### src/rtl/sum_stage_pipe_pkg.sv
// Shared definitions for the sum stage of the prefix adder.
// Holds the delivered-result counter width and its saturating step.
package sum_stage_pipe_pkg;

    localparam int CNT_W = 8;
    localparam logic [CNT_W-1:0] CNT_MAX = '1;

    function automatic logic [CNT_W-1:0] sat_inc(
        input logic [CNT_W-1:0] v
    );
        return (v == CNT_MAX) ? v : v + 1'b1;
    endfunction

endpackage

### src/rtl/sum_stage_pipe_carry_sel.sv
// Final carry selection of a parallel-prefix adder.
// c[i] is the carry out of bit i; c[0] is the adder carry-in.
module sum_stage_pipe_carry_sel #(
    parameter int width = 10
) (
    input  logic [width:1] G,
    input  logic [width:1] P,
    input  logic           cin,
    output logic [width:0] c
);

    assign c = {G | (P & {width{cin}}), cin};

endmodule

### src/rtl/sum_stage_pipe.sv
// Two-stage registered sum stage with valid/ready flow control.
// Stage A holds p and carries, stage B holds the final result.
module sum_stage_pipe
    import sum_stage_pipe_pkg::*;
#(
    parameter int width = 10
) (
    input  logic             clk,
    input  logic             rst,
    input  logic             in_valid,
    output logic             in_ready,
    input  logic [width:1]   p,
    input  logic [width:1]   G,
    input  logic [width:1]   P,
    input  logic             cin,
    output logic             out_valid,
    input  logic             out_ready,
    output logic [width:1]   sum,
    output logic             cout,
    output logic             ovf,
    output logic [CNT_W-1:0] op_count
);

    logic           a_valid;
    logic [width:1] a_p;
    logic [width:0] a_c;
    logic [width:0] c;

    logic in_hs;
    logic out_hs;
    logic b_load;

    sum_stage_pipe_carry_sel #(
        .width(width)
    ) u_carry_sel (
        .G  (G),
        .P  (P),
        .cin(cin),
        .c  (c)
    );

    assign out_hs   = out_valid & out_ready;
    assign b_load   = a_valid & (~out_valid | out_ready);
    assign in_ready = ~a_valid | b_load;
    assign in_hs    = in_valid & in_ready;

    always_ff @(posedge clk) begin
        if (rst) begin
            a_valid <= 1'b0;
            a_p     <= '0;
            a_c     <= '0;
        end else if (in_hs) begin
            a_valid <= 1'b1;
            a_p     <= p;
            a_c     <= c;
        end else if (b_load) begin
            a_valid <= 1'b0;
        end
    end

    // sum[i] pairs p[i] with the carry into bit i, c[i-1]
    always_ff @(posedge clk) begin
        if (rst) begin
            out_valid <= 1'b0;
            sum       <= '0;
            cout      <= 1'b0;
            ovf       <= 1'b0;
        end else if (b_load) begin
            out_valid <= 1'b1;
            sum       <= a_p ^ a_c[width-1:0];
            cout      <= a_c[width];
            ovf       <= a_c[width] ^ a_c[width-1];
        end else if (out_hs) begin
            out_valid <= 1'b0;
        end
    end

    always_ff @(posedge clk) begin
        if (rst) begin
            op_count <= '0;
        end else if (out_hs) begin
            op_count <= sat_inc(op_count);
        end
    end

endmodule

### config.mk
export PLATFORM = ihp-sg13g2
export DESIGN_NAME = sum_stage_pipe
export DESIGN_NICKNAME = d
export VERILOG_FILES = /design/src/rtl/sum_stage_pipe_pkg.sv /design/src/rtl/sum_stage_pipe_carry_sel.sv /design/src/rtl/sum_stage_pipe.sv
export SDC_FILE = /design/constraint.sdc
export NUM_CORES = 1
export LEC_CHECK = 0
export BUFFER_PORTS_ARGS = -buffer_cell sg13g2_buf_2
export CAP_MARGIN = 0
export CORE_MARGIN = 25
export CORE_UTILIZATION = 48
export DETAILED_ROUTE_END_ITERATION = 10
export PLACE_DENSITY = 0.8
export SLEW_MARGIN = 15
export SYNTH_ARGS = -nofsm -noshare
export SYNTH_HDL_FRONTEND = slang
export SYNTH_SLANG_ARGS = --single-unit
### constraint.sdc
create_clock -name clk -period 0.9 [get_ports clk]
set_input_delay 0.135 -clock clk [delete_from_list [all_inputs] [get_ports clk]]
set_output_delay 0.135 -clock clk [all_outputs]
set_load 0.05 [all_outputs]
==> results of run 1 <==
==> layer usage <==
layer / track usage, % / vias up
Metal1: - / 1003
Metal2: 14.4 / 767
Metal3: 7.60 / 26
Metal4: 0 / 0
Metal5: 0 / -
==> path summary, 6_finish.rpt <==
| path | from | to |
|---|---|---|
| max | op_count[1] | op_count[3] |
| min | p[9] | a_p[9] |
| max reg2reg | op_count[1] | op_count[3] |
| min reg2reg | cout | cout |
==> per-stage QoR <==
stage | cells | setup slack (ns)
final | 363 | -0.0190
after CTS | 356 | -0.00150
after floorplan | 262 | -0.393
after global placement | 339 | -0.0106
after detailed placement | 339 | -0.0373
after global routing | 363 | -0.0674
==> area by class of cell <==
cell class,instances,share of cell area (%)
clock buffer,11,2.78
clock inverter,5,0.520
inverter,4,0.416
multi-input combinational,159,30.4
sequential,43,40.6
tie,43,5.97
timing repair buffer,98,19.3
==> registers in the layout, summed over array words and instances (netlist names) <==
signal	cells
ovf	1
a_c	11
a_p	10
op_count	8
out_valid	1
a_valid	1
sum	10
cout	1
==> tightest hold or removal path, cell delays in order <==
cell and delay, ns:
buf_2 0.06, nand2_1 0.03, a21oi_1 0.05
==> cell families after synthesis <==
family	Yosys count
other cells	1
xor+xnor	11
compound gates	32
simple gates	115
mux	1
flops	43
buf+inv	17
==> cell usage after synthesis <==
cell      number  area, µm²
dfrbpq_1      43       2110
nor2_1        35        254
a21oi_1       32        290
nand2_1       26        189
nor3_1        17        154
and2_1        14        127
xor2_1        11        160
nor3_2         9        147
buf_1          8       58.1
inv_1          4       21.8
and4_1         3       43.5
buf_4          3       43.5
nand3_1        3       27.2
nor2b_1        3       27.2
buf_2          1       9.07
buf_8          1       23.6
mux2_1         1       18.1
nand2b_1       1       9.07
nand3b_1       1       12.7
nand4_1        1       10.9
nor4_1         1       10.9
or2_1          1       9.07
tiehi          1       7.26
==> what timing repair did <==
action,4_1_cts,5_1_grt
setup buffers,1,7
pin swaps,1,10
resized for setup,4,34
endpoints found under the setup margin,4,28
==> report_power, final <==
part	total (mW)	internal (mW)	switching [mW]
clock network	0.851	0.409	0.442
registers	2.74	2.70	0.0422
logic	0.453	0.202	0.251
total	4.05	3.31	0.735
==> key figures, run 1 <==
Run status
  – Status: finished with violations
  – Failing checks: setup timing

Worst setup path
  – Crit end category: register
  – CP Cell Sequence: nand4_1 > buf_1 > a21oi_2 > and2_2 > mux2_1
  – Crit path max-delay family: simple AND/OR/NAND/NOR gates
  – Setup CP Type: reg -> reg
  – Crit-path slowest cell: dfrbpq_2
  – WP depth: 5
  – CP arrival: 1.03 ns
  – Critical path fanouts, max: 4
  – Startpoint Class: register
  – R2r setup slk: -0.02 ns
  – Buf+Inv Stages, Crit Path: 1
  – CP max stage delay: 0.20 ns
  – CP Data Required Time: 1.02 ns
  – Worst r2r path cells: 5

Placed design
  – Post-detail-place hpwl: 6020 µm
  – Placed cell area: 4770 µm²
  – Gpl congestion: 0.504
  – Buffers added on ports: 56

Clock network
  – CTS buffer count: 9
  – Clock buffer depth: 2
  – CTS Root Cell: buf_4
  – Hold_buf cts: 0
  – TritonCTS clock tree: done
  – Worst-path clk slew: 0.05 ns
  – Clock latency at the later pin of the worst-skew pair: 0.23 ns
  – H-tree depth: 3
  – # clock sinks: 43

Layout
  – Seq. cell area: 2120 µm²
  – Most common cell after layout, fill and taps aside: buf_2
  – Util after Layout: 68.5%
  – Fillcell total: 360
  – Final non-filler cell area: 5230 µm²
  – Share of cells above drive strength 1: 34.7%
  – Ant diodes: 0
  – Area Growth Syn to Fin: 39.1%
  – Nets: 393
  – Area of the multi-input gates: 1590 µm²
  – Most frequent cells in the layout: buf_2 (65), tiehi (43), dfrbpq_1 (34)

Logic synthesis
  – Post-Syn Instances: 220
  – Yosys cell types: 23
  – Register bit total from synthesis: 43
  – Post-synthesis xor/xnor area fraction: 4.25%
  – Largest family of logic cells by synthesized area: simple AND/OR/NAND/NOR gates
  – Ys Warns: 1
  – Multiplexer share of the synthesized area: 0.483%
  – Register area share after synthesis: 56.0%
  – Compound-Gate Fraction of Synth Area: 7.72%
  – Mean Syn Cell Area: 17.1 µm²
  – Post-synthesis cell area: 3760 µm²
  – Simple-gate share of the synthesized area: 27.2%

Timing
  – Total negative setup slack: -0.0371 ns
  – Final setup vio count: 3
  – RSZ-0062 raised after global routing: true
  – Slew HR: 92.5%
  – Final Hold Fails: 0
  – Slew @ Worst Pin: 0.188 ns
  – Max Freq: 1090 MHz
  – Final period util: 102%
  – Worst clock skew: 0.00512 ns
  – Max Transition Viols Final: 0
  – Minimum clock period: 0.919 ns
  – Max-fanout violation count: 0
  – Smallest setup slack after layout: -0.0190 ns
  – Worst hold slack: 0.0697 ns

Detailed routing
  – Via Count: 1,796
  – DR WL Metal4: 195 µm
  – Max layer used: Metal4
  – Routed vias/inst: 4.95
  – Initial DRT Pass Iterations: 4
  – DR DRC count: 0
  – Metal2 WL: 4420 µm
  – Routed wire length per instance: 20.9 µm
  – WL Metal3: 2980 µm
  – Total wire length: 7600 µm
  – Post-DRT Antenna Nets: 0
  – Iter 0 DRT Violations: 67

Floorplanning
  – Effective utilization at floorplan: 49.2%
  – Die ar.: 19,200 µm²
  – # Taps: 0
  – Row Count: 23
  – Die H: 139 µm
  – IO Count: 57
  – Die extent in x: 139 µm
  – Core Box Area: 7640 µm²

Power
  – Power, Total: 4.05 mW
  – Static Leakage: 185 nW
  – Worst VDD drop: 6.28 mV
  – Pwr/cell area: 774 nW/µm²

Global routing
  – Vias in the first global route: 1,800
  – Initial antenna violation count: 0
  – First-pass GRT wire length: 11,200 µm
  – GRT overflow: 0
  – Total GRT Usage: 5.31%
  – Largest net degree at the start of global routing: 9

Hold path
  – HP Class: in -> reg
  – Hold Crit Depth: 3

Run
  – Max Cap Viol: 0
(Power assumes the default switching activity.)
==> run 2, diff against run 1 <==
Settings changed: CTS_CLUSTER_SIZE set to 6, MAX_ROUTING_LAYER set to Metal4.
==> run 2 against run 1 <==
Net effect:
- the flow still finishes with violations (setup timing)
- count of clock-buffer cells in the layout did not move
- critical path depth unchanged
- utilization stayed put
- hold slack lost 0.0063 ns
- critical path type unchanged
- critical endpoint unchanged
- largest cell class unchanged
==> key figures, run 2 (synthesis gave the netlist of run 1 again) <==
Layout
  – Top reg by flops: a_c
  – Share of cells above drive strength 1: 34.7% (unchanged)
  – Area Growth Syn to Fin: 39.1% (unchanged)
  – Post-route insts no fill: 363 (unchanged)
  – Most common cell after layout, fill and taps aside: buf_2
  – Nets: 393 (unchanged)
  – Max FFs per register: 11 (unchanged)
  – Ant diodes: 0 (unchanged)
  – Regs by FF count: a_c: 11 flops, a_p: 10 flops, sum: 10 flops
  – Fillcell total: 360 (unchanged)
  – Most frequent cells in the layout: buf_2 (65), tiehi (43), dfrbpq_1 (34)

Floorplanning
  – Die ar.: 19,200 µm² (unchanged)
  – Effective utilization at floorplan: 49.2% (unchanged)
  – # Taps: 0 (unchanged)
  – Die H: 139 µm (unchanged)
  – Row Count: 23 (unchanged)
  – Die extent in x: 139 µm (unchanged)
  – IO Count: 57 (unchanged)
  – Core Box Area: 7640 µm² (unchanged)

Worst setup path
  – Crit-path slowest cell: dfrbpq_2
  – Crit end category: register
  – Crit path max-delay family: simple AND/OR/NAND/NOR gates
  – Critical path fanouts, max: 4 (unchanged)
  – Setup CP Type: reg -> reg
  – CP Data Required Time: 1.02 ns (about the same)
  – Startpoint Class: register
  – CP Cell Sequence: nand4_1 > buf_1 > a21oi_2 > and2_2 > mux2_1
  – Buf+Inv Stages, Crit Path: 1 (unchanged)
  – CP arrival: 1.04 ns (about the same)
  – CP max stage delay: 0.20 ns (about the same)

Clock network
  – CTS Root Cell: buf_4
  – Hold_buf cts: 0 (unchanged)
  – H-tree depth: 3 (unchanged)
  – Clock latency at the later pin of the worst-skew pair: 0.24 ns (about the same)
  – Worst-path clk slew: 0.05 ns (about the same)
  – Clock buffer depth: 2 (unchanged)
  – TritonCTS clock tree: done
  – CTS buffer count: 9 (unchanged)
  – # clock sinks: 43 (unchanged)

Hold path
  – HP Class: in -> reg

Run status
  – Failing checks: setup timing
  – Status: finished with violations

Timing
  – Final setup vio count: 4 (+1)
  – RSZ-0062 raised after global routing: true
  – Max Freq: 1090 MHz (about the same)
  – Smallest setup slack after layout: -0.0194 ns (-0.000375 ns)
  – Minimum clock period: 0.919 ns (+0.000375 ns)
  – Max Transition Viols Final: 0 (unchanged)
  – Final period util: 102% (about the same)
  – Slew HR: 92.6% (about the same)
  – Worst clock skew: 0.00588 ns (+0.000751 ns)
  – Final Hold Fails: 0 (unchanged)
  – Max-fanout violation count: 0 (unchanged)
  – Slew @ Worst Pin: 0.187 ns (-0.000965 ns)

Placed design
  – Pre-CTS WS: -0.0373 ns (unchanged)
  – # placed instances: 339 (unchanged)
  – Buffers added on ports: 56 (unchanged)
  – Post-detail-place hpwl: 6020 µm (unchanged)
  – Gpl congestion: 0.622 (+23%)

Detailed routing
  – Initial DRT Pass Iterations: 4 (unchanged)
  – Routed wire length per instance: 21.0 µm (+0.47%)
  – Iter 0 DRT Violations: 77 (+15%)
  – Total wire length: 7630 µm (+0.47%)
  – Routed vias/inst: 4.92 (-0.50%)
  – Post-DRT Antenna Nets: 0 (unchanged)
  – Via Count: 1,787 (-0.50%)
  – DR DRC count: 0 (unchanged)

Global routing
  – Largest net degree at the start of global routing: 9 (unchanged)
  – GRT overflow: 0 (unchanged)
  – First-pass GRT wire length: 11,200 µm (+0.32%)
  – Initial antenna violation count: 0 (unchanged)
  – Total GRT Usage: 7.36% (+2.1 points)
  – Vias in the first global route: 1,813 (+0.72%)

Power
  – Pwr/cell area: 775 nW/µm² (+0.16%)
  – Power, Total: 4.05 mW (+0.16%)
  – Static Leakage: 185 nW (unchanged)
  – Worst VDD drop: 6.29 mV (+0.15%)

Run
  – Max Cap Viol: 0 (unchanged)
run 2: cell counts in the layout (fill, tap and decap cells not counted):
No cell type changed its count.
run 2: metal layers:
layer / global-route usage, % / up-vias / routed length (µm) / share of wire, %
Metal1: - / 1001 / - / -
Metal2: 14.4 / 768 / 4540 / 60
Metal3: 7.60 / 18 / 2960 / 39
Metal4: 0 / 0 / 124 / 1.6
Metal5: - / - / 0 / 0
run 2: repair_timing:
action,in CTS,in global routing
setup buffers,1,7
endpoints found under the setup margin,4,28
resized for setup,4,34
pin swaps,1,10
run 2: path summary, 6_finish.rpt:
check / startpoint / end / slack [ns] / depth (start not counted)
worst max-delay path: op_count[1] / op_count[3] / -0.02 / 5
worst min-delay path: p[9] / a_p[9] / 0.06 / 3
worst max register to register: op_count[1] / op_count[3] / -0.02 / 5
worst min register to register: cout / cout / 0.30 / 2
run 2: where the power goes:
group	total (mW)	internal (mW)	switching (mW)
registers	2.74	2.70	0.0419
logic	0.453	0.202	0.251
clock network	0.858	0.409	0.449
total	4.05	3.31	0.742
run 2: tightest hold or removal path: cells and delay by family:
family | cells | cell delay (ns)
AOI/OAI and AO/OA | 1 | 0.05
and+or+nand+nor | 1 | 0.03
buffers and inverters | 1 | 0.06
run 2: through the flow:
step / hold slack, ns / TNS [ns] / area [µm²] / util, %
final: 0.0634 / -0.0357 / 5230 / 68.5
after global routing: 0.0391 / -0.626 / 5230 / 68.5
after CTS: 0.0520 / -0.00150 / 4970 / 65.1
after detailed placement: 0.288 / -0.0712 / 4770 / 62.5
after global placement: 0.287 / -0.0106 / 4770 / 62.5
after floorplan: 0.238 / -8.06 / 4110 / -
run 2: layout make-up:
type	count	area [µm²]	area share [%]
clock buffers	11	145	2.78
clock inverters	5	27.2	0.520
inverters	4	21.8	0.416
multi-input cells	159	1590	30.4
flip-flops and latches	43	2120	40.6
tie cells	43	312	5.97
repair buffers	98	1010	19.3
==> run 3, diff against run 2 <==
Settings changed: CORE_UTILIZATION 48 to 49, PLACE_DENSITY 0.8 to 0.81, SYNTH_HIERARCHICAL set to 1.
==> run 3 against run 2 <==
Net effect:
- the flow still finishes with violations (setup timing)
- via count decreased by 3.6%
- global-route usage about the same
- total power about the same
- maximum frequency increased by 0.78%
- die area increased by 2.5%
- hold slack improved by 0.0038 ns
- critical endpoint is now in_ready
- largest power group unchanged
==> key figures, run 3 <==
Run status
  – Status: finished with violations
  – Failing checks: setup timing

Layout
  – Seq. cell area: 2120 µm² (unchanged)
  – Share of cells above drive strength 1: 44.9% (+10 points)
  – Area Growth Syn to Fin: 31.0%
  – Top reg by flops: a_c
  – Nets: 380 (-3.3%)
  – Regs by FF count: a_c: 11 flops, a_p: 10 flops, sum: 10 flops
  – Fillcell total: 387 (+7.5%)
  – Most frequent cells in the layout: buf_2 (61), nand2_2 (43), tiehi (43)
  – Area of the multi-input gates: 1720 µm² (+8.2%)
  – Max FFs per register: 11 (unchanged)
  – Most common cell after layout, fill and taps aside: buf_2
  – Ant diodes: 0 (unchanged)

Timing
  – Slew @ Worst Pin: 0.147 ns (-0.0399 ns)
  – Worst hold slack: 0.0672 ns (+0.00380 ns)
  – Minimum clock period: 0.912 ns (-0.00715 ns)
  – Slew HR: 94.1% (+1.6 points)
  – Max Transition Viols Final: 0 (unchanged)
  – Total negative setup slack: -0.0122 ns (+0.0234 ns)
  – Final Hold Fails: 0 (unchanged)
  – Final setup vio count: 1 (-3)
  – Final period util: 101% (-0.79 points)
  – RSZ-0062 raised after global routing: true
  – Max-fanout violation count: 0 (unchanged)
  – Worst clock skew: 0.0118 ns (+0.00588 ns)
  – Max Freq: 1100 MHz (+0.78%)
  – Smallest setup slack after layout: -0.0122 ns (+0.00715 ns)

Hold path
  – Min-delay src: p[7]
  – HP Class: in -> reg
  – Hold Crit Depth: 3 (unchanged)
  – Hold path endpoint: a_p[7]

Logic synthesis
  – Most common cell in the netlist: dfrbpq_1
  – Post-synth top area share: 52.8% (-3.2 points)
  – Register bit total from synthesis: 43 (unchanged)
  – Synth area leader: dfrbpq_1
  – Register area share after synthesis: 52.8% (-3.2 points)
  – Primary FF master, synth: dfrbpq_1
  – Ys Warns: 4 (+3)
  – Most frequent cells after synthesis: dfrbpq_1 (43), nand2_2 (31), nor2_1 (25), a21oi_2 (21), nor3_1 (16)
  – Mean Syn Cell Area: 18.1 µm² (+6.1%)
  – Post-synthesis cell area: 3990 µm² (+6.1%)
  – Area contributors post-synth: dfrbpq_1 (53%), nand2_2 (8.5%), a21oi_2 (7.6%)
  – Post-Syn Instances: 220 (unchanged)
  – Yosys cell types: 26 (+13%)

Clock network
  – TritonCTS clock tree: done
  – CTS buffer count: 9 (unchanged)
  – CTS Root Cell: buf_4
  – Hold_buf cts: 0 (unchanged)
  – Worst-path clk slew: 0.05 ns (about the same)
  – H-tree depth: 3 (unchanged)
  – Clock buffer depth: 2 (unchanged)
  – Clock latency at the later pin of the worst-skew pair: 0.24 ns (about the same)
  – # clock sinks: 43 (unchanged)

Detailed routing
  – Iter 0 DRT Violations: 87 (+13%)
  – Metal2 WL: 4120 µm (-9.4%)
  – Initial DRT Pass Iterations: 4 (unchanged)
  – Post-DRT Antenna Nets: 0 (unchanged)
  – Routed vias/inst: 4.92 (about the same)
  – DR WL Metal4: 143 µm (+15%)
  – DR DRC count: 0 (unchanged)
  – WL Metal3: 3190 µm (+7.7%)
  – Via Count: 1,723 (-3.6%)
  – Total wire length: 7450 µm (-2.4%)
  – Routed wire length per instance: 21.3 µm (+1.3%)

Global routing
  – Vias in the first global route: 1,857 (+2.4%)
  – Initial antenna violation count: 0 (unchanged)
  – Total GRT Usage: 7.32% (-0.047 points)
  – GRT overflow: 0 (unchanged)
  – First-pass GRT wire length: 11,300 µm (+0.90%)
  – Largest net degree at the start of global routing: 9 (unchanged)

Floorplanning
  – IO Count: 57 (unchanged)
  – Die ar.: 19,700 µm² (+2.5%)
  – Die H: 140 µm (+1.2%)
  – Core Box Area: 7800 µm² (+2.2%)
  – Effective utilization at floorplan: 51.1% (+1.9 points)
  – Row Count: 23 (unchanged)
  – # Taps: 0 (unchanged)
  – Die extent in x: 140 µm (+1.2%)

Worst setup path
  – CP arrival: 0.78 ns (-0.26 ns)
  – Reg-to-reg endpoint: a_p[6]
  – Crit end category: output pin
  – Setup CP Type: reg -> out
  – Startpoint Class: register
  – Critical path fanouts, max: 4 (unchanged)
  – RR Startpoint: out_valid
  – Worst r2r path cells: 6 (+1)
  – CP Data Required Time: 0.76 ns (-0.26 ns)
  – R2r setup slk: 0.02 ns (+0.04 ns)

Power
  – Worst VDD drop: 7.18 mV (+14%)
  – Pwr/cell area: 775 nW/µm² (about the same)
  – Static Leakage: 193 nW (+4.3%)

Run
  – Max Cap Viol: 0 (unchanged)

Placed design
  – Buffers added on ports: 56 (unchanged)
  – Post-detail-place hpwl: 5930 µm (-1.6%)
  – Gpl congestion: 0.645 (+3.7%)
run 3: layout make-up:
type	count	area share [%]
multi-input combinational	159	33.0
timing repair buffer	85	16.7
inverter	4	0.417
tie	43	5.97
clock inverter	5	0.521
sequential	43	40.6
clock buffer	11	2.78
run 3: metal layers:
metal / GRT usage [%] / part of all wire (%)
Metal5: - / 0
Metal3: 8.23 / 43
Metal2: 13.4 / 55
Metal4: 0 / 1.9
run 3: logic make-up after synthesis:
kind of cell,count (synthesis),share of synthesized area (%)
AOI/OAI and AO/OA,42,13.3
other,1,0.182
xor gates and xnor gates,11,4.00
and+or+nand+nor,105,24.2
DFF,43,52.8
muxes,1,0.455
buffers and inverters,17,5.05
run 3: per-stage QoR:
stage | util [%] | total power, mW | area (µm²) | worst slack [ns] | cells
final | 67.0 | 4.05 | 5230 | -0.0122 | 350
after global routing | 67.0 | 4.20 | 5230 | -0.0716 | 350
after CTS | 65.8 | 4.05 | 5140 | -0.0145 | 347
after detailed placement | 63.2 | 3.21 | 4930 | -0.0572 | 329
after global placement | 63.2 | 3.20 | 4930 | 0.00260 | 329
after floorplan | - | 3.05 | 4310 | -0.373 | 262
run 3: worst max path at each step:
stage / from / endpoint / slack [ns] / cells after the start
after floorplan: out_valid / a_p[1] / -0.37 / 5
after global placement: out_ready / a_c[6] / 0.003 / 6
after detailed placement: out_ready / sum[5] / -0.06 / 7
after CTS: out_valid / in_ready / -0.01 / 3
after global routing: out_valid / in_ready / -0.07 / 3
final: out_valid / in_ready / -0.01 / 3
run 3: critical path, cell delays in order (launching register included):
cell	delay, ns
dfrbpq_2	0.20
nand3b_1	0.13
buf_2	0.13
buf_8	0.09
run 3: power by group:
part / switching (mW) / internal [mW]
logic: 0.258 / 0.197
clock network: 0.452 / 0.409
registers: 0.0421 / 2.69
total: 0.752 / 3.30
run 3: repair_timing:
| action | 4_1_cts | 5_1_grt |
|---|---|---|
| resized for setup | 3 | 18 |
| gates cloned | 0 | 0 |
| setup endpoints to repair | 4 | 29 |
| setup buffers | 2 | 3 |
| hold endpoints to repair | 0 | 0 |
| pin swaps | 2 | 14 |
